### src/rtl/fetch_seq.sv
// fetch_seq: instruction fetch sequencer driving a combinational instruction ROM.
// Steps the pc, honours stall, absolute branches and a halt encoding, and
// optionally provides a call/return stack.
// Build option: define FETCH_SEQ_RETURN_STACK_EN to include the return stack;
// without it, call and ret are ignored and rs_err is constant 0.
//
// state | meaning
// IDLE  | waiting for start, pc held
// RUN   | fetching, one instruction per non-stalled cycle
// HALT  | halt word seen, pc held at its address, done high
module fetch_seq #(
   parameter int                 PC_W      = 8,
   parameter int                 INSTR_W   = 9,
   parameter logic [INSTR_W-1:0] HALT_WORD = '0,
   parameter int                 RS_DEPTH  = 4
) (
   input  logic               clk,
   input  logic               reset,
   input  logic               start,
   input  logic               stall,
   input  logic               branch_taken,
   input  logic [PC_W-1:0]    branch_target,
   input  logic               call,
   input  logic               ret,
   input  logic [INSTR_W-1:0] instruction,
   output logic [PC_W-1:0]    pc,
   output logic               instr_valid,
   output logic               done,
   output logic               rs_err
);

   typedef enum logic [1:0] {
      ST_IDLE = 2'd0,
      ST_RUN  = 2'd1,
      ST_HALT = 2'd2
   } state_t;

   state_t          state;
   logic [PC_W-1:0] pc_inc;
   logic            is_halt;

   // Wraps modulo 2^PC_W by construction.
   assign pc_inc  = pc + 1'b1;
   assign is_halt = (instruction == HALT_WORD);

   // An instruction is consumed on every running, non-stalled cycle.
   assign instr_valid = (state == ST_RUN) && !stall;

`ifdef FETCH_SEQ_RETURN_STACK_EN
   localparam int CNT_W = $clog2(RS_DEPTH + 1);
   localparam int PTR_W = (RS_DEPTH > 1) ? $clog2(RS_DEPTH) : 1;

   logic [PC_W-1:0]  rs_mem [RS_DEPTH];
   logic [CNT_W-1:0] rs_cnt;
   logic             rs_err_q;
   logic             rs_full;
   logic             rs_empty;
   logic             rs_push;
   logic [PTR_W-1:0] rs_wr_idx;
   logic [PTR_W-1:0] rs_top_idx;
   logic [PC_W-1:0]  rs_top;

   assign rs_full    = (rs_cnt == CNT_W'(RS_DEPTH));
   assign rs_empty   = (rs_cnt == '0);
   assign rs_wr_idx  = PTR_W'(rs_cnt);
   assign rs_top_idx = PTR_W'(rs_cnt - 1'b1);
   assign rs_top     = rs_mem[rs_top_idx];
   assign rs_err     = rs_err_q;

   // A push happens only for a call that wins arbitration and finds room.
   assign rs_push = !reset && (state == ST_RUN) && !stall && !is_halt && call && !rs_full;

   // Stack storage carries no reset; the count register defines validity.
   always_ff @(posedge clk) begin
      if (rs_push) begin
         rs_mem[rs_wr_idx] <= pc_inc;
      end
   end
`else
   logic unused_rs_in;

   assign unused_rs_in = call ^ ret;
   assign rs_err       = 1'b0;
`endif

   // Sequencer: state, pc, sticky flags and stack count.
   always_ff @(posedge clk) begin
      if (reset) begin
         state <= ST_IDLE;
         pc    <= '0;
         done  <= 1'b0;
`ifdef FETCH_SEQ_RETURN_STACK_EN
         rs_cnt   <= '0;
         rs_err_q <= 1'b0;
`endif
      end else begin
         case (state)
            ST_IDLE, ST_HALT: begin
               if (start) begin
                  state <= ST_RUN;
                  pc    <= '0;
                  done  <= 1'b0;
`ifdef FETCH_SEQ_RETURN_STACK_EN
                  // A fresh program starts with an empty stack.
                  rs_cnt   <= '0;
                  rs_err_q <= 1'b0;
`endif
               end
            end
            ST_RUN: begin
               if (!stall) begin
                  if (is_halt) begin
                     state <= ST_HALT;
                     done  <= 1'b1;
                  end
`ifdef FETCH_SEQ_RETURN_STACK_EN
                  else if (call) begin
                     pc <= branch_target;
                     if (rs_full) begin
                        rs_err_q <= 1'b1;
                     end else begin
                        rs_cnt <= rs_cnt + 1'b1;
                     end
                  end else if (ret) begin
                     if (rs_empty) begin
                        rs_err_q <= 1'b1;
                        pc       <= pc_inc;
                     end else begin
                        pc     <= rs_top;
                        rs_cnt <= rs_cnt - 1'b1;
                     end
                  end
`endif
                  else if (branch_taken) begin
                     pc <= branch_target;
                  end else begin
                     pc <= pc_inc;
                  end
               end
            end
            default: begin
               state <= ST_IDLE;
            end
         endcase
      end
   end

endmodule

### config.mk
export PLATFORM = ihp-sg13g2
export DESIGN_NAME = fetch_seq
export DESIGN_NICKNAME = d
export VERILOG_FILES = /design/src/rtl/fetch_seq.sv
export SDC_FILE = /design/constraint.sdc
export NUM_CORES = 1
export LEC_CHECK = 0
export BUFFER_PORTS_ARGS = -buffer_cell sg13g2_buf_1
export CORE_AREA = 22 22 85 88
export DETAILED_ROUTE_END_ITERATION = 16
export DIE_AREA = 0 0 107 110
export GPL_ROUTABILITY_DRIVEN = 0
export PLACE_DENSITY = 0.59
export SLEW_MARGIN = 5
export SYNTH_ARGS = -nofsm -noshare
export SYNTH_HDL_FRONTEND = slang
export SYNTH_SLANG_ARGS = --single-unit
### constraint.sdc
create_clock -name clk -period 1.2 [get_ports clk]
set_input_delay 0.12 -clock clk [delete_from_list [all_inputs] [get_ports clk]]
set_output_delay 0.12 -clock clk [all_outputs]
set_load 0.02 [all_outputs]
### ihp-sg13g2_excerpts/config.mk
# Some lines of ihp-sg13g2/config.mk
# A value set with ?= is a default, which the design's own settings replace.
export DONT_USE_CELLS += \
sg13g2_lgcp_1 \
sg13g2_sighold \
sg13g2_slgcp_1 \
sg13g2_dfrbp_2
export IO_PLACER_V ?= Metal2
export IO_PLACER_H ?= Metal3
export CORE_MARGIN ?= 17.5
export PLACE_DENSITY ?= 0.65
export MIN_ROUTING_LAYER    ?= Metal2
export MAX_ROUTING_LAYER    ?= Metal5
### ihp-sg13g2_excerpts/tech.lef
# Some lines of ihp-sg13g2/lef/sg13g2_tech.lef
LAYER Metal2
  TYPE ROUTING ;
  DIRECTION VERTICAL ;
  PITCH 0.48 ;
  WIDTH 0.20 ;
END Metal2
LAYER Metal3
  TYPE ROUTING ;
  DIRECTION HORIZONTAL ;
  PITCH 0.42 ;
  WIDTH 0.20 ;
END Metal3
LAYER Metal4
  TYPE ROUTING ;
  DIRECTION VERTICAL ;
  PITCH 0.48 ;
  WIDTH 0.20 ;
END Metal4
LAYER Metal5
  TYPE ROUTING ;
  DIRECTION HORIZONTAL ;
  PITCH 0.42 ;
  WIDTH 0.20 ;
END Metal5
# Some lines of ihp-sg13g2/lef/sg13g2_stdcell.lef
SITE CoreSite
  CLASS CORE ;
  SIZE 0.48 BY 3.78 ;
END CoreSite
### ihp-sg13g2_excerpts/setRC.tcl
# Some lines of ihp-sg13g2/setRC.tcl
# kohm/um and pF/um, for estimates until the routed wires are extracted.
set_layer_rc -layer Metal2 -resistance 2.53519E-03 -capacitance 1.69121E-04
set_layer_rc -layer Metal3 -resistance 1.54329E-03 -capacitance 1.82832E-04
set_layer_rc -layer Metal4 -resistance 6.31424E-04 -capacitance 1.66454E-04
set_layer_rc -layer Metal5 -resistance 6.84051E-04 -capacitance 8.57431E-05
set_wire_rc -signal -resistance 2.07259E-03 -capacitance 1.73072E-04
set_wire_rc -clock -resistance 2.48603E-03 -capacitance 1.44812E-04
### ihp-sg13g2_excerpts/cells.lib
/* Parts of the Liberty data used for synthesis and timing (excerpt, values as in the source).
   Cells: for some kinds of gate, the type with the most instances after synthesis (run 1). It also
   covers part of the worst setup path after layout (run 1). Some of that path's arcs have their
   delay table, in full. Of an arc's conditions, only those that set its delay on the path are kept.
   Everything else is left out. */
/* ihp-sg13g2/lib/sg13g2_stdcell_typ_1p20V_25C.lib */
library (sg13g2_stdcell_typ_1p20V_25C) {
  delay_model : table_lookup;
  capacitive_load_unit (1,pf);
  leakage_power_unit : "1pW";
  time_unit : "1ns";
  voltage_unit : "1V";
  nom_temperature : 25;
  nom_voltage : 1.2;
  operating_conditions (sg13g2_stdcell_typ_1p20V_25C) {
    process : 1;
    temperature : 25;
    voltage : 1.2;
  }
  lu_table_template (TIMING_DELAY_7x7ds1) {
    variable_1 : input_net_transition;
    variable_2 : total_output_net_capacitance;
  }
  cell (sg13g2_a21oi_1) {
    area : 9.072;
    cell_leakage_power : 114.477;
    pin (Y) {
      direction : "output";
      function : "!((A1*A2)+B1)";
      max_capacitance : 0.3;
    }
    pin (A1) {
      direction : "input";
      capacitance : 0.00301392;
    }
    pin (A2) {
      direction : "input";
      capacitance : 0.00304949;
    }
    pin (B1) {
      direction : "input";
      capacitance : 0.00287829;
    }
  }
  cell (sg13g2_a22oi_1) {
    area : 10.8486;
    pin (Y) {
      direction : "output";
      function : "!((A1*A2)+(B1*B2))";
      max_capacitance : 0.3;
      timing () {
        related_pin : "B1";
        timing_sense : negative_unate;
        timing_type : combinational;
        when : "(A1 * !A2)";
        cell_rise (TIMING_DELAY_7x7ds1) {
          index_1 ("0.0186, 0.0966, 0.174, 0.3294, 0.6408, 1.263, 2.5074");
          index_2 ("0.001, 0.0234, 0.039, 0.0648, 0.108, 0.18, 0.3");
          values ( \
            "0.0570122, 0.189285, 0.279486, 0.428416, 0.677611, 1.09264, 1.78424", \
            "0.0875936, 0.225227, 0.315707, 0.46484, 0.714441, 1.12967, 1.82213", \
            "0.108453, 0.259634, 0.350844, 0.499918, 0.749359, 1.16515, 1.85599", \
            "0.1374, 0.321113, 0.41991, 0.572738, 0.822456, 1.23777, 1.92887", \
            "0.176961, 0.416226, 0.535882, 0.70812, 0.969771, 1.38781, 2.07851", \
            "0.227735, 0.547114, 0.701041, 0.916426, 1.22169, 1.67299, 2.37297", \
            "0.292571, 0.718108, 0.926576, 1.20906, 1.60081, 2.14383, 2.92616" \
          );
        }
      }
    }
    pin (A1) {
      direction : "input";
      capacitance : 0.00310361;
    }
    pin (A2) {
      direction : "input";
      capacitance : 0.00309569;
    }
    pin (B1) {
      direction : "input";
      capacitance : 0.00303787;
    }
    pin (B2) {
      direction : "input";
      capacitance : 0.00301539;
    }
  }
  cell (sg13g2_dfrbpq_1) {
    area : 48.9888;
    cell_leakage_power : 510.516;
    pin (Q) {
      direction : "output";
      function : "IQ";
      max_capacitance : 0.3;
    }
    pin (CLK) {
      direction : "input";
      capacitance : 0.00276968;
    }
    pin (D) {
      direction : "input";
      capacitance : 0.00141962;
    }
    pin (RESET_B) {
      direction : "input";
      capacitance : 0.00508666;
    }
    ff (IQ,IQN) {
      clear : "RESET_B'";
      clocked_on : "CLK";
      next_state : "D";
    }
  }
  cell (sg13g2_nand2_2) {
    area : 10.8864;
    pin (Y) {
      direction : "output";
      function : "!(A*B)";
      max_capacitance : 0.6;
      timing () {
        related_pin : "B";
        timing_sense : negative_unate;
        timing_type : combinational;
        cell_fall (TIMING_DELAY_7x7ds1) {
          index_1 ("0.0186, 0.0966, 0.174, 0.3294, 0.6408, 1.263, 2.5074");
          index_2 ("0.001, 0.0468, 0.078, 0.1296, 0.216, 0.36, 0.6");
          values ( \
            "0.0335398, 0.133185, 0.199677, 0.309473, 0.493418, 0.799786, 1.31017", \
            "0.0573555, 0.170153, 0.237361, 0.347459, 0.53152, 0.838136, 1.34871", \
            "0.0707263, 0.201703, 0.271956, 0.383336, 0.567648, 0.874229, 1.38559", \
            "0.0874377, 0.253501, 0.332187, 0.450887, 0.638709, 0.946017, 1.45676", \
            "0.109149, 0.33448, 0.431088, 0.567201, 0.771483, 1.08904, 1.60204", \
            "0.141235, 0.454795, 0.580609, 0.752435, 0.993675, 1.34648, 1.8855", \
            "0.190172, 0.620193, 0.797667, 1.02807, 1.33693, 1.76615, 2.37824" \
          );
        }
      }
    }
    pin (A) {
      direction : "input";
      capacitance : 0.00559162;
    }
    pin (B) {
      direction : "input";
      capacitance : 0.00571313;
    }
  }
  cell (sg13g2_o21ai_1) {
    area : 9.072;
    cell_leakage_power : 126.64;
    pin (Y) {
      direction : "output";
      function : "!((A1+A2)*B1)";
      max_capacitance : 0.3;
    }
    pin (A1) {
      direction : "input";
      capacitance : 0.00337155;
    }
    pin (A2) {
      direction : "input";
      capacitance : 0.0033406;
    }
    pin (B1) {
      direction : "input";
      capacitance : 0.00320963;
    }
  }
}
Word level (Yosys, flattened, before mapping)
Index checks and enable logic that the tools add are counted.
- register bits after elaboration: 11
- bits of input ports: 24
- output and inout bits: 11
- logic and storage cells: 32
- add/subtract/negate cells: 1
- eq/ne operators: 6
- mux-type cells: 13
- reduce and logical (&&, ||, !) cells: 9
- operators by type and width (kind ; number):
    $mux 8 ; 4
    $pmux 8 s2 ; 1
    $logic_not 9->1 ; 1
    $add 8x1->8 const B ; 1
    $ne 2x2->1 const B ; 4
    $reduce_and 4->1 ; 2
    $mux 2 ; 3
    $pmux 2 s2 ; 1
    $mux 1 ; 3
    $reduce_and 3->1 ; 1
    $eq 2x1->1 const B ; 1
    $eq 2x2->1 const B ; 1
    $logic_not 2->1 ; 1
    $pmux 1 s2 ; 1
    $reduce_bool 2->1 ; 1
    $reduce_or 2->1 ; 1
    $logic_and 1x1->1 ; 1
    $logic_not 1->1 ; 1

Depth between registers and ports, before layout
Gate-level depths: netlist (run 1).
- word-level depth: 5
- depth in mapped cells: 7

Worst setup path before layout (run 1)
No wires, ideal clock.
- path kind: flip-flop to flip-flop
- start: reg pc[0]
- end: reg pc[6]
- arrival: 0.917 ns
- setup slack: 0.151 ns
- stages on the path, launching flop included: 6
- cells stage by stage: dfrbpq_1 > and4_1 > nand4_1 > mux2_1 > nand3_1 > a221oi_1
- longest elaborated chain between the ends: 5
- RTL lines (item ; RTL line ; RTL):
    start, declared ; 26 ; output logic [PC_W-1:0] pc,
    start signal, assigned ; 135 ; pc <= branch_target;
    start signal, assigned ; 137 ; pc <= pc_inc;
    $add 8x1->8 ; 43 ; assign pc_inc = pc + 1'b1;
    $mux 8 ; 134 ; else if (branch_taken) begin
    $mux 8 ; 112 ; if (is_halt) begin
    $mux 8 ; 111 ; if (!stall) begin
    $pmux 8 s2 ; 97 ; case (state)
No other way between the ends. The select of a mux whose other input is x is not followed.
A chain may end at the register's enable or synchronous reset.

Worst setup path in the final report (run 1)
- start: reg state[0]
- end: reg pc[6]
- longest elaborated chain between the ends: 4
- elaborated cells on any way between the ends: 10
- those cells by class: eq/ne: 5; mux: 1; reduce/logical: 4
- RTL lines (item ; RTL line ; RTL):
    start, declared ; 38 ; state_t state;
    start signal, assigned ; 89 ; state <= ST_IDLE;
    start signal, assigned ; 100 ; state <= ST_RUN;
    start signal, assigned ; 113 ; state <= ST_HALT;
    $eq 2x2->1 / $logic_not 2->1 (equally long branches) ; 97 ;
    $reduce_or 2->1 ; 97 ;
    $ne 2x2->1 (no line) / $reduce_bool 2->1 (equally long branches) ; n/a ;
    $reduce_and 4->1 (no line) ; n/a ;
Parallel ways exist; a longest one is shown, timed or not.

The excerpt's cells in the synthesized netlist (run 1)
- cells by type (cell ; number ; total area (µm²)):
    dfrbpq_1 ; 11 ; 538.9
    o21ai_1 ; 11 ; 99.8
    a21oi_1 ; 10 ; 90.7
    a22oi_1 ; 5 ; 54.2
    nand2_2 ; 1 ; 10.9
    other types (26) ; 57 ; 549.8
    all cells ; 95 ; 1344.3

Cell delays on the worst setup path of the routed design (run 1)
Loads are pin plus wire capacitance. Wire resistance can move a delay away from a plain table lookup.
- path kind: flip-flop to flip-flop
- clock arrival at the launching flip-flop: 0.1647 ns
- arc by arc (cell ; timing arc ; transitions ; input wire delay (ns) ; input slew (ns) ; fanout ; load (pF) ; arc delay (ns) ; output arrival (ns)):
    dfrbpq_1 ; CLK->Q ; rise->fall ; 0.0000 ; 0.0616 ; 5 ; 0.0232 ; 0.2293 ; 0.3940
    nor2b_2 ; B_N->Y ; fall->fall ; 0.0002 ; 0.0774 ; 2 ; 0.0068 ; 0.1055 ; 0.4997
    a22oi_1 ; B1->Y ; fall->rise ; 0.0000 ; 0.0294 ; 5 ; 0.0231 ; 0.1924 ; 0.6921
    a21o_1 ; B1->X ; rise->rise ; 0.0003 ; 0.2227 ; 8 ; 0.0432 ; 0.2437 ; 0.9361
    nand2_2 ; B->Y ; rise->fall ; 0.0012 ; 0.1826 ; 1 ; 0.0039 ; 0.0800 ; 1.0173
    a221oi_1 ; B1->Y ; fall->rise ; 0.0000 ; 0.0427 ; 1 ; 0.0027 ; 0.1192 ; 1.1365
- arrival: 1.1365 ns
- data required time: 1.2443 ns
- setup slack: 0.1078 ns

==> results of run 1 <==
[report_power, final]
part           internal [mW]  switching (mW)
combinational         0.0375          0.0636
sequential             0.506         0.00763
clock                 0.0527          0.0846
[metrics by stage]
step | cells | hold slack [ns] | power [mW]
after CTS | 141 | 0.129 | 0.756
after global placement | 137 | 0.293 | 0.623
final | 141 | 0.132 | 0.752
after floorplan | 105 | 0.230 | 0.590
after detailed placement | 137 | 0.296 | 0.625
after global routing | 141 | 0.132 | 0.785
[flip-flops by register name (all words and copies together), names as in the netlist]
name	cells
state	2
done	1
pc	8
[placed cells by master, fill, tap and decap left out, drive strengths merged, types with 2 or more instances in the layout]
cell | netlist | routed
a21oi | 11 | 11
a22oi | 5 | 5
and2 | 2 | 2
buf | 5 | 40
dfrbpq | 11 | 11
inv | 7 | 8
mux2 | 2 | 2
nand2 | 11 | 11
nand3 | 7 | 7
nor2 | 5 | 5
nor3 | 4 | 4
nor4 | 2 | 2
o21ai | 11 | 11
tiehi | 1 | 11
[layer usage]
metal / global-route usage, % / part of all wire (%) / vias up
Metal5: 0 / 0 / -
Metal4: 0 / 1.7 / 0
Metal2: 9.27 / 48 / 328
Metal3: 6.62 / 50 / 12
Metal1: - / - / 422
[cell type report]
cell class                 instances  area, um2  area share [%]
inverter                           7       38.1            2.30
clock inverter                     1       5.44           0.329
sequential                        11        539            32.5
clock buffer                       3       27.2            1.64
tie                               12       87.1            5.26
timing repair buffer              37        269            16.2
multi-input combinational         70        691            41.7
[cells by family (layout without fill, tap and decap cells)]
| family | count (synthesis) | after routing |
|---|---|---|
| xor+xnor | 2 | 2 |
| simple gates | 37 | 37 |
| flops | 11 | 11 |
| mux | 2 | 2 |
| other cells | 2 | 12 |
| compound gates | 29 | 29 |
| buf+inv | 12 | 48 |
[how the worst max path moves through the flow]
stage | startpoint | endpoint | depth (start not counted)
floorplan | pc[0]$_SDFFE_PP0P_ | pc[6]$_SDFFE_PP0P_ | 5
global placement | state[0]$_SDFFE_PP0P_ | pc[6]$_SDFFE_PP0P_ | 5
detailed placement | state[0]$_SDFFE_PP0P_ | pc[6]$_SDFFE_PP0P_ | 5
CTS | state[0]$_SDFFE_PP0P_ | pc[6]$_SDFFE_PP0P_ | 5
global route | state[0]$_SDFFE_PP0P_ | pc[6]$_SDFFE_PP0P_ | 5
finish | state[0]$_SDFFE_PP0P_ | pc[6]$_SDFFE_PP0P_ | 5
==> impl_metrics.py, run 1 <==
metrics = {
    "grt": {
        "grt_pass1_wl_um": 4950,
        "grt_usage_pct": 3.91,
        "grt_pass1_vias": 797,
        "grt_max_degree": 9,
        "antenna_found_initial": 0,
        "grt_overflow": 0,
    },
    "worst_setup_path": {
        "cp_max_fo": 8,
        "cp_cell_sequence": "nor2b_2 -> a22oi_1 -> a21o_1 -> nand2_2 -> a221oi_1",
        "criticalPathCategory": "flop to flop",
        "r2r_end": "pc[6]$_SDFFE_PP0P_",
        "cp_num_buf_inv": 0,
        "critPathRequiredTime_ns": 1.24,
        "cp_slowest_cell": "a21o_1",
        "reg2reg_depth": 5,
        "r2r-start": "state[0]$_SDFFE_PP0P_",
        "max_stage_delay_ns": 0.24,
        "cp-start-kind": "flop",
        "end_kind": "flop",
        "arrival_ns": 1.14,
        "cp_top_family": "compound AO/OA/AOI/OAI gates",
        "reg2reg_slack_ns": 0.11,
    },
    "timing": {
        "max_slew_margin_pct": 91.1,
        "worst_slack_ns": 0.108,
        "worstMarginPinSlew_ns": 0.223,
        "drv_fanout": 0,
        "period_share_pct": 91.0,
        "setup_violations": 0,
        "slew_viol_final": 0,
        "fmax_ghz": 0.916,
        "fin_tns_setup_ns": 0,
        "rsz0062_at_grt": "no",
        "hold_violations": 0,
        "skew_ns": 0.0122,
        "finalCriticalPeriod_ns": 1.09,
    },
    "route": {
        "dr_wl_metal3_um": 1580,
        "wl_metal4_um": 53,
        "drc": 0,
        "firstDrtPassIters": 4,
        "drtIter0Drc": 27,
        "wl_per_cell_um": 22.2,
        "wl_um": 3130,
        "viasPerCell": 5.40,
        "antenna_left": 0,
        "via_count": 762,
        "metal2_length_um": 1490,
    },
    "finish": {
        "finalInstanceArea_um2": 1660,
        "fin_nets": 166,
        "syn_to_final_growth_pct": 23.2,
        "final_util_pct": 41.0,
        "drive_gt1_share_pct": 4.96,
        "nFillCells": 280,
        "diodes": 0,
    },
    "placed_design": {
        "place_ws_ns": 0.113,
        "hpwl_um": 2590,
        "io_buffers": 31,
        "placed_area_um2": 1620,
    },
    "logic_synthesis": {
        "synth_warnings": 1,
        "avgSynthCellArea_um2": 14.2,
        "synthMuxAreaShare_pct": 2.70,
        "ys_top_cells_by_count": "dfrbpq_1, o21ai_1, a21oi_1, nand2_1",
        "synth_xor_area_share_pct": 2.16,
        "synth_area_um2": 1340,
        "synth_area_leaders": "dfrbpq_1, o21ai_1, a21oi_1, nand2_1, nand3_1",
        "synth_top_area_share_pct": 40.1,
        "synth-simple-area-share_pct": 25.2,
        "synth_compound_area_share_pct": 21.3,
        "yosysSeqAreaShare_pct": 40.1,
        "synth_comb_area_leader": "simple AND/OR/NAND/NOR gates",
        "syn_inst": 95,
        "yosysUniqueCellTypes": 31,
        "synth_flop_cell": "dfrbpq_1",
        "synth_top_cell_by_area": "dfrbpq_1",
        "synth-seq-cells": 11,
    },
    "clocking": {
        "cts_made_buffers": 3,
        "post_cts_resized": 0,
        "cts_sinks": 11,
        "clockBufferDepth": 2,
        "clkSlewWorstSetupHoldPaths_ns": 0.08,
        "htreeDepth": 1,
        "cts_root_buffer": "buf_2",
        "cts_tree": "built",
        "clock_latency_ns": 0.18,
        "cts_setup_buffers": 0,
        "cts.hold.buffers_added": 0,
    },
    "flow_run": {
        "max_cap_violations": 0,
    },
    "die": {
        "rows": 17,
        "dieArea_um2": 11800,
        "die_h_um": 110,
        "tapCellCount": 0,
        "io_pins": 35,
        "die-width_um": 107,
        "core-area_um2": 4040,
        "initial_core_util_pct": 33.3,
    },
    "worst_hold_path": {
        "min_path_type": "primary input to flop",
        "hold_start": "reset",
        "hold_path_end": "state[0]$_SDFFE_PP0P_",
        "min_path_cells": 2,
    },
    "status": {
        "status": "finished clean",
    },
    "pwr": {
        "p_per_area_nw_per_um2": 454,
        "leakage_nw": 149,
        "ir_worst_vdd_uv": 3440,
    },
}
(Power assumes the default switching activity.)
==> run 2, diff against run 1 <==
--- a/config.mk
+++ b/config.mk
@@ -7,3 +7,2 @@
 export LEC_CHECK = 0
-export BUFFER_PORTS_ARGS = -buffer_cell sg13g2_buf_1
 export CORE_AREA = 22 22 85 88
@@ -11,4 +10,5 @@
 export DIE_AREA = 0 0 107 110
+export DONT_BUFFER_PORTS = 1
 export GPL_ROUTABILITY_DRIVEN = 0
-export PLACE_DENSITY = 0.59
+export PLACE_DENSITY = 0.48
 export SLEW_MARGIN = 5
--- a/constraint.sdc
+++ b/constraint.sdc
@@ -3,2 +3,2 @@
 set_output_delay 0.12 -clock clk [all_outputs]
-set_load 0.02 [all_outputs]
+set_load 0.1 [all_outputs]
==> impl_metrics.py, run 2 (synthesized netlist as in run 1, its figures left out) <==
metrics = {
    "status": {
        "status": "finished clean",
    },
    "worst_setup_path": {
        "reg2reg_slack_ns": 0.11,
        "end_kind": "flop",
        "reg2reg_depth": 6,
        "cp_max_fo": 7,
        "cp_top_family": "simple AND/OR/NAND/NOR gates",
        "max_stage_delay_ns": 0.24,
        "critPathRequiredTime_ns": 1.24,
        "cp_cell_sequence": "nor2b_2 -> buf_1 -> o21ai_1 -> nor3_1 -> a22oi_1 -> a21oi_1",
        "criticalPathCategory": "flop to flop",
        "cp_num_buf_inv": 1,
        "arrival_ns": 1.13,
        "cp_slowest_cell": "dfrbpq_1",
        "r2r-start": "state[0]$_SDFFE_PP0P_",
        "cp-start-kind": "flop",
        "r2r_end": "pc[5]$_SDFFE_PP0P_",
    },
    "route": {
        "wl_um": 3110,
        "drtIter0Drc": 40,
        "dr_wl_metal3_um": 1440,
        "viasPerCell": 5.68,
        "drc": 0,
        "wl_per_cell_um": 25.5,
        "firstDrtPassIters": 4,
        "metal2_length_um": 1640,
        "via_count": 693,
        "antenna_left": 0,
        "wl_metal4_um": 26,
    },
    "grt": {
        "grt_pass1_vias": 742,
        "grt_pass1_wl_um": 4790,
        "grt_overflow": 0,
        "grt_usage_pct": 3.81,
        "antenna_found_initial": 0,
        "grt_max_degree": 10,
    },
    "placed_design": {
        "dp_cells": 114,
        "hpwl_um": 2450,
        "place_ws_ns": 0.126,
        "io_buffers": 0,
    },
    "worst_hold_path": {
        "hold_path_end": "state[0]$_SDFFE_PP0P_",
        "min_path_type": "primary input to flop",
        "min_path_cells": 2,
        "hold_start": "start",
    },
    "finish": {
        "final_util_pct": 39.1,
        "syn_to_final_growth_pct": 17.4,
        "fin_nets": 147,
        "layout_common_cells": "buf_1, o21ai_1, tiehi, a21oi_1, nand2_1",
        "reg_top3": "pc: 8 flops, state: 2 flops, done: 1 flops",
        "largest_reg_flops": 8,
        "stdcell_count": 122,
        "diodes": 0,
        "layout_commonest_cell": "buf_1",
        "top_register": "pc",
        "drive_gt1_share_pct": 11.5,
    },
    "timing": {
        "worstMarginPinSlew_ns": 0.447,
        "drv_fanout": 0,
        "hold_violations": 0,
        "max_slew_margin_pct": 82.2,
        "fin_tns_setup_ns": 0,
        "setup_violations": 0,
        "slew_viol_final": 0,
        "worst_slack_ns": 0.110,
        "period_share_pct": 90.8,
        "rsz0062_at_grt": "no",
        "fmax_ghz": 0.917,
        "finalCriticalPeriod_ns": 1.09,
        "skew_ns": 0.00974,
    },
    "clocking": {
        "clock_latency_ns": 0.17,
        "cts_sinks": 11,
        "clkSlewWorstSetupHoldPaths_ns": 0.08,
        "htreeDepth": 1,
        "cts_setup_buffers": 0,
        "cts_tree": "built",
        "cts_made_buffers": 3,
        "cts_root_buffer": "buf_2",
        "clockBufferDepth": 2,
    },
    "pwr": {
        "design_power_total_mw": 0.780,
        "ir_worst_vdd_uv": 2340,
        "p_per_area_nw_per_um2": 494,
        "leakage_nw": 158,
    },
    "die": {
        "tapCellCount": 0,
        "rows": 17,
        "io_pins": 35,
        "die-width_um": 107,
        "initial_core_util_pct": 33.3,
        "core-area_um2": 4040,
        "die_h_um": 110,
        "dieArea_um2": 11800,
    },
    "flow_run": {
        "max_cap_violations": 0,
    },
}
run 2: how the worst max path moves through the flow:
stage,from,end,slack [ns],cells after the start
after floorplan,pc[0]$_SDFFE_PP0P_,pc[6]$_SDFFE_PP0P_,0.03,5
after global placement,state[0]$_SDFFE_PP0P_,pc[7]$_SDFFE_PP0P_,0.17,6
after detailed placement,state[0]$_SDFFE_PP0P_,pc[7]$_SDFFE_PP0P_,0.13,6
after CTS,state[0]$_SDFFE_PP0P_,pc[7]$_SDFFE_PP0P_,0.09,6
after global routing,state[0]$_SDFFE_PP0P_,pc[5]$_SDFFE_PP0P_,0.03,6
final,state[0]$_SDFFE_PP0P_,pc[5]$_SDFFE_PP0P_,0.11,6
run 2: layer usage:
metal	vias up	track usage (%)	part of all wire, %
Metal2	300	9.27	53
Metal4	0	0	0.84
Metal5	-	0	0
Metal1	383	-	-
Metal3	10	6.27	46
run 2: area by class of cell:
type / count / area, um2
Clock buffer: 3 / 27.2
Clock inverter: 1 / 5.44
Fill cell: 273 / 2460
Inverter: 7 / 38.1
Multi-Input combinational cell: 70 / 706
Sequential cell: 11 / 546
Tie cell: 12 / 87.1
Timing Repair Buffer: 18 / 169
run 2: worst register-to-register path: stages, from the launching register on:
cell      delay (ns)
dfrbpq_1        0.24
nor2b_2         0.14
buf_1           0.18
o21ai_1         0.08
nor3_1          0.14
a22oi_1         0.09
a21oi_1         0.09
run 2: what timing repair did:
item,CTS,global route
endpoints found under the hold margin,6,0
resized for setup,0,1
setup endpoints to repair,0,1
hold buffers,4,0
run 2: stage by stage:
step           cell area (um2)  hold WS, ns
2_1_floorplan             1430        0.230
3_3_place_gp              1470        0.180
3_5_place_dp              1470        0.182
4_1_cts                   1570       0.0460
5_1_grt                   1580       0.0415
6_report                  1580       0.0498
run 2: power breakdown:
part / switching [mW] / internal (mW) / total [mW]
sequential: 0.00742 / 0.508 / 0.515
clock: 0.0822 / 0.0527 / 0.135
combinational: 0.0947 / 0.0350 / 0.130
total: 0.184 / 0.596 / 0.780
==> run 3, diff against run 2 <==
RECOVER_POWER = 100   (was unset)
==> impl_metrics.py, run 3 (synthesized netlist as in run 1, its figures left out) <==
metrics = {
    "status": {
        "status": "finished clean",
    },
    "worst_hold_path": {
        "hold_path_end": "state[0]$_SDFFE_PP0P_",
        "min_path_cells": 2,
        "min_path_type": "primary input to flop",
        "hold_start": "start",
    },
    "timing": {
        "max_slew_margin_pct": 82.2,
        "finalCriticalPeriod_ns": 1.09,
        "slew_viol_final": 0,
        "worst_slack_ns": 0.109,
        "worstMarginPinSlew_ns": 0.447,
        "fmax_ghz": 0.916,
        "period_share_pct": 90.9,
        "rsz0062_at_grt": "no",
        "hold-worst-slack_ns": 0.0498,
        "setup_violations": 0,
        "skew_ns": 0.00972,
        "drv_fanout": 0,
        "hold_violations": 0,
        "fin_tns_setup_ns": 0,
    },
    "finish": {
        "layout_common_cells": "buf_1, o21ai_1, tiehi",
        "largest_reg_flops": 8,
        "syn_to_final_growth_pct": 16.7,
        "fin_nets": 147,
        "final_util_pct": 38.8,
        "stdcell_count": 122,
        "drive_gt1_share_pct": 8.20,
        "top_register": "pc",
        "layout_commonest_cell": "buf_1",
        "finalInstanceArea_um2": 1570,
        "nFillCells": 276,
        "diodes": 0,
        "reg_top3": "pc: 8 flops, state: 2 flops, done: 1 flops",
    },
    "pwr": {
        "ir_worst_vdd_uv": 1820,
        "design_power_total_mw": 0.778,
        "leakage_nw": 157,
        "p_per_area_nw_per_um2": 496,
    },
    "route": {
        "viasPerCell": 5.69,
        "drc": 0,
        "wl_um": 3110,
        "wl_per_cell_um": 25.5,
        "firstDrtPassIters": 4,
        "via_count": 694,
        "dr_wl_metal3_um": 1440,
        "wl_metal4_um": 26,
        "metal2_length_um": 1640,
        "drtIter0Drc": 40,
        "antenna_left": 0,
    },
    "die": {
        "io_pins": 35,
        "initial_core_util_pct": 33.3,
        "core-area_um2": 4040,
        "tapCellCount": 0,
        "die-width_um": 107,
        "dieArea_um2": 11800,
        "die_h_um": 110,
        "rows": 17,
    },
    "grt": {
        "grt_overflow": 0,
        "grt_pass1_wl_um": 4790,
        "grt_max_degree": 10,
        "grt_pass1_vias": 742,
        "antenna_found_initial": 0,
        "grt_usage_pct": 3.81,
    },
    "clocking": {
        "clock_latency_ns": 0.17,
        "htreeDepth": 1,
        "cts_tree": "built",
        "cts_sinks": 11,
        "cts_root_buffer": "buf_2",
        "clkSlewWorstSetupHoldPaths_ns": 0.08,
        "clockBufferDepth": 2,
        "cts_made_buffers": 3,
        "cts_setup_buffers": 0,
    },
    "placed_design": {
        "dp_cells": 114,
        "io_buffers": 0,
        "placed_area_um2": 1470,
        "place_ws_ns": 0.126,
        "hpwl_um": 2450,
    },
    "worst_setup_path": {
        "reg2reg_slack_ns": 0.11,
        "r2r_end": "pc[5]$_SDFFE_PP0P_",
        "reg2reg_depth": 6,
        "arrival_ns": 1.13,
        "end_kind": "flop",
        "cp_max_fo": 7,
        "critPathRequiredTime_ns": 1.24,
        "r2r-start": "state[0]$_SDFFE_PP0P_",
        "criticalPathCategory": "flop to flop",
        "cp-start-kind": "flop",
    },
    "flow_run": {
        "max_cap_violations": 0,
    },
}
-- run 3: area by class of cell --
type,instances,area [um2],area share (%)
multi-input combinational,70,702,44.7
sequential,11,541,34.5
timing repair buffer,18,169,10.8
tie,12,87.1,5.55
inverter,7,38.1,2.43
clock buffer,3,27.2,1.73
clock inverter,1,5.44,0.347
-- run 3: what timing repair did --
action	CTS	global route
endpoints found under the hold margin	6	0
endpoints found under the setup margin	0	1
hold buffers	4	0
resized for setup	0	1
-- run 3: power by group --
group          total (mW)  internal, mW  switching (mW)
logic               0.129        0.0348          0.0944
registers           0.514         0.506         0.00742
clock network       0.135        0.0527          0.0822
total               0.778         0.594           0.184
-- run 3: how the worst max path moves through the flow --
| stage | from | endpoint | slack, ns | cells after the start |
|---|---|---|---|---|
| 2_1_floorplan | pc[0]$_SDFFE_PP0P_ | pc[6]$_SDFFE_PP0P_ | 0.03 | 5 |
| 3_3_place_gp | state[0]$_SDFFE_PP0P_ | pc[7]$_SDFFE_PP0P_ | 0.17 | 6 |
| 3_5_place_dp | state[0]$_SDFFE_PP0P_ | pc[7]$_SDFFE_PP0P_ | 0.13 | 6 |
| 4_1_cts | state[0]$_SDFFE_PP0P_ | pc[7]$_SDFFE_PP0P_ | 0.09 | 6 |
| 5_1_grt | state[0]$_SDFFE_PP0P_ | pc[5]$_SDFFE_PP0P_ | 0.03 | 6 |
| 6_report | state[0]$_SDFFE_PP0P_ | pc[5]$_SDFFE_PP0P_ | 0.11 | 6 |
-- run 3: metal layers --
metal   vias up  global-route usage (%)  part of all wire, %
Metal3       10                    6.27                   46
Metal4        0                       0                 0.84
Metal5        -                       0                    0
Metal1      383                       -                    -
Metal2      301                    9.27                   53
-- run 3: critical path, cell delays in order (launching register included) --
cell and delay (ns):
dfrbpq_1 0.24, nor2b_2 0.14, buf_1 0.18, o21ai_1 0.08, nor3_1 0.14, a22oi_1 0.09, a21oi_1 0.09
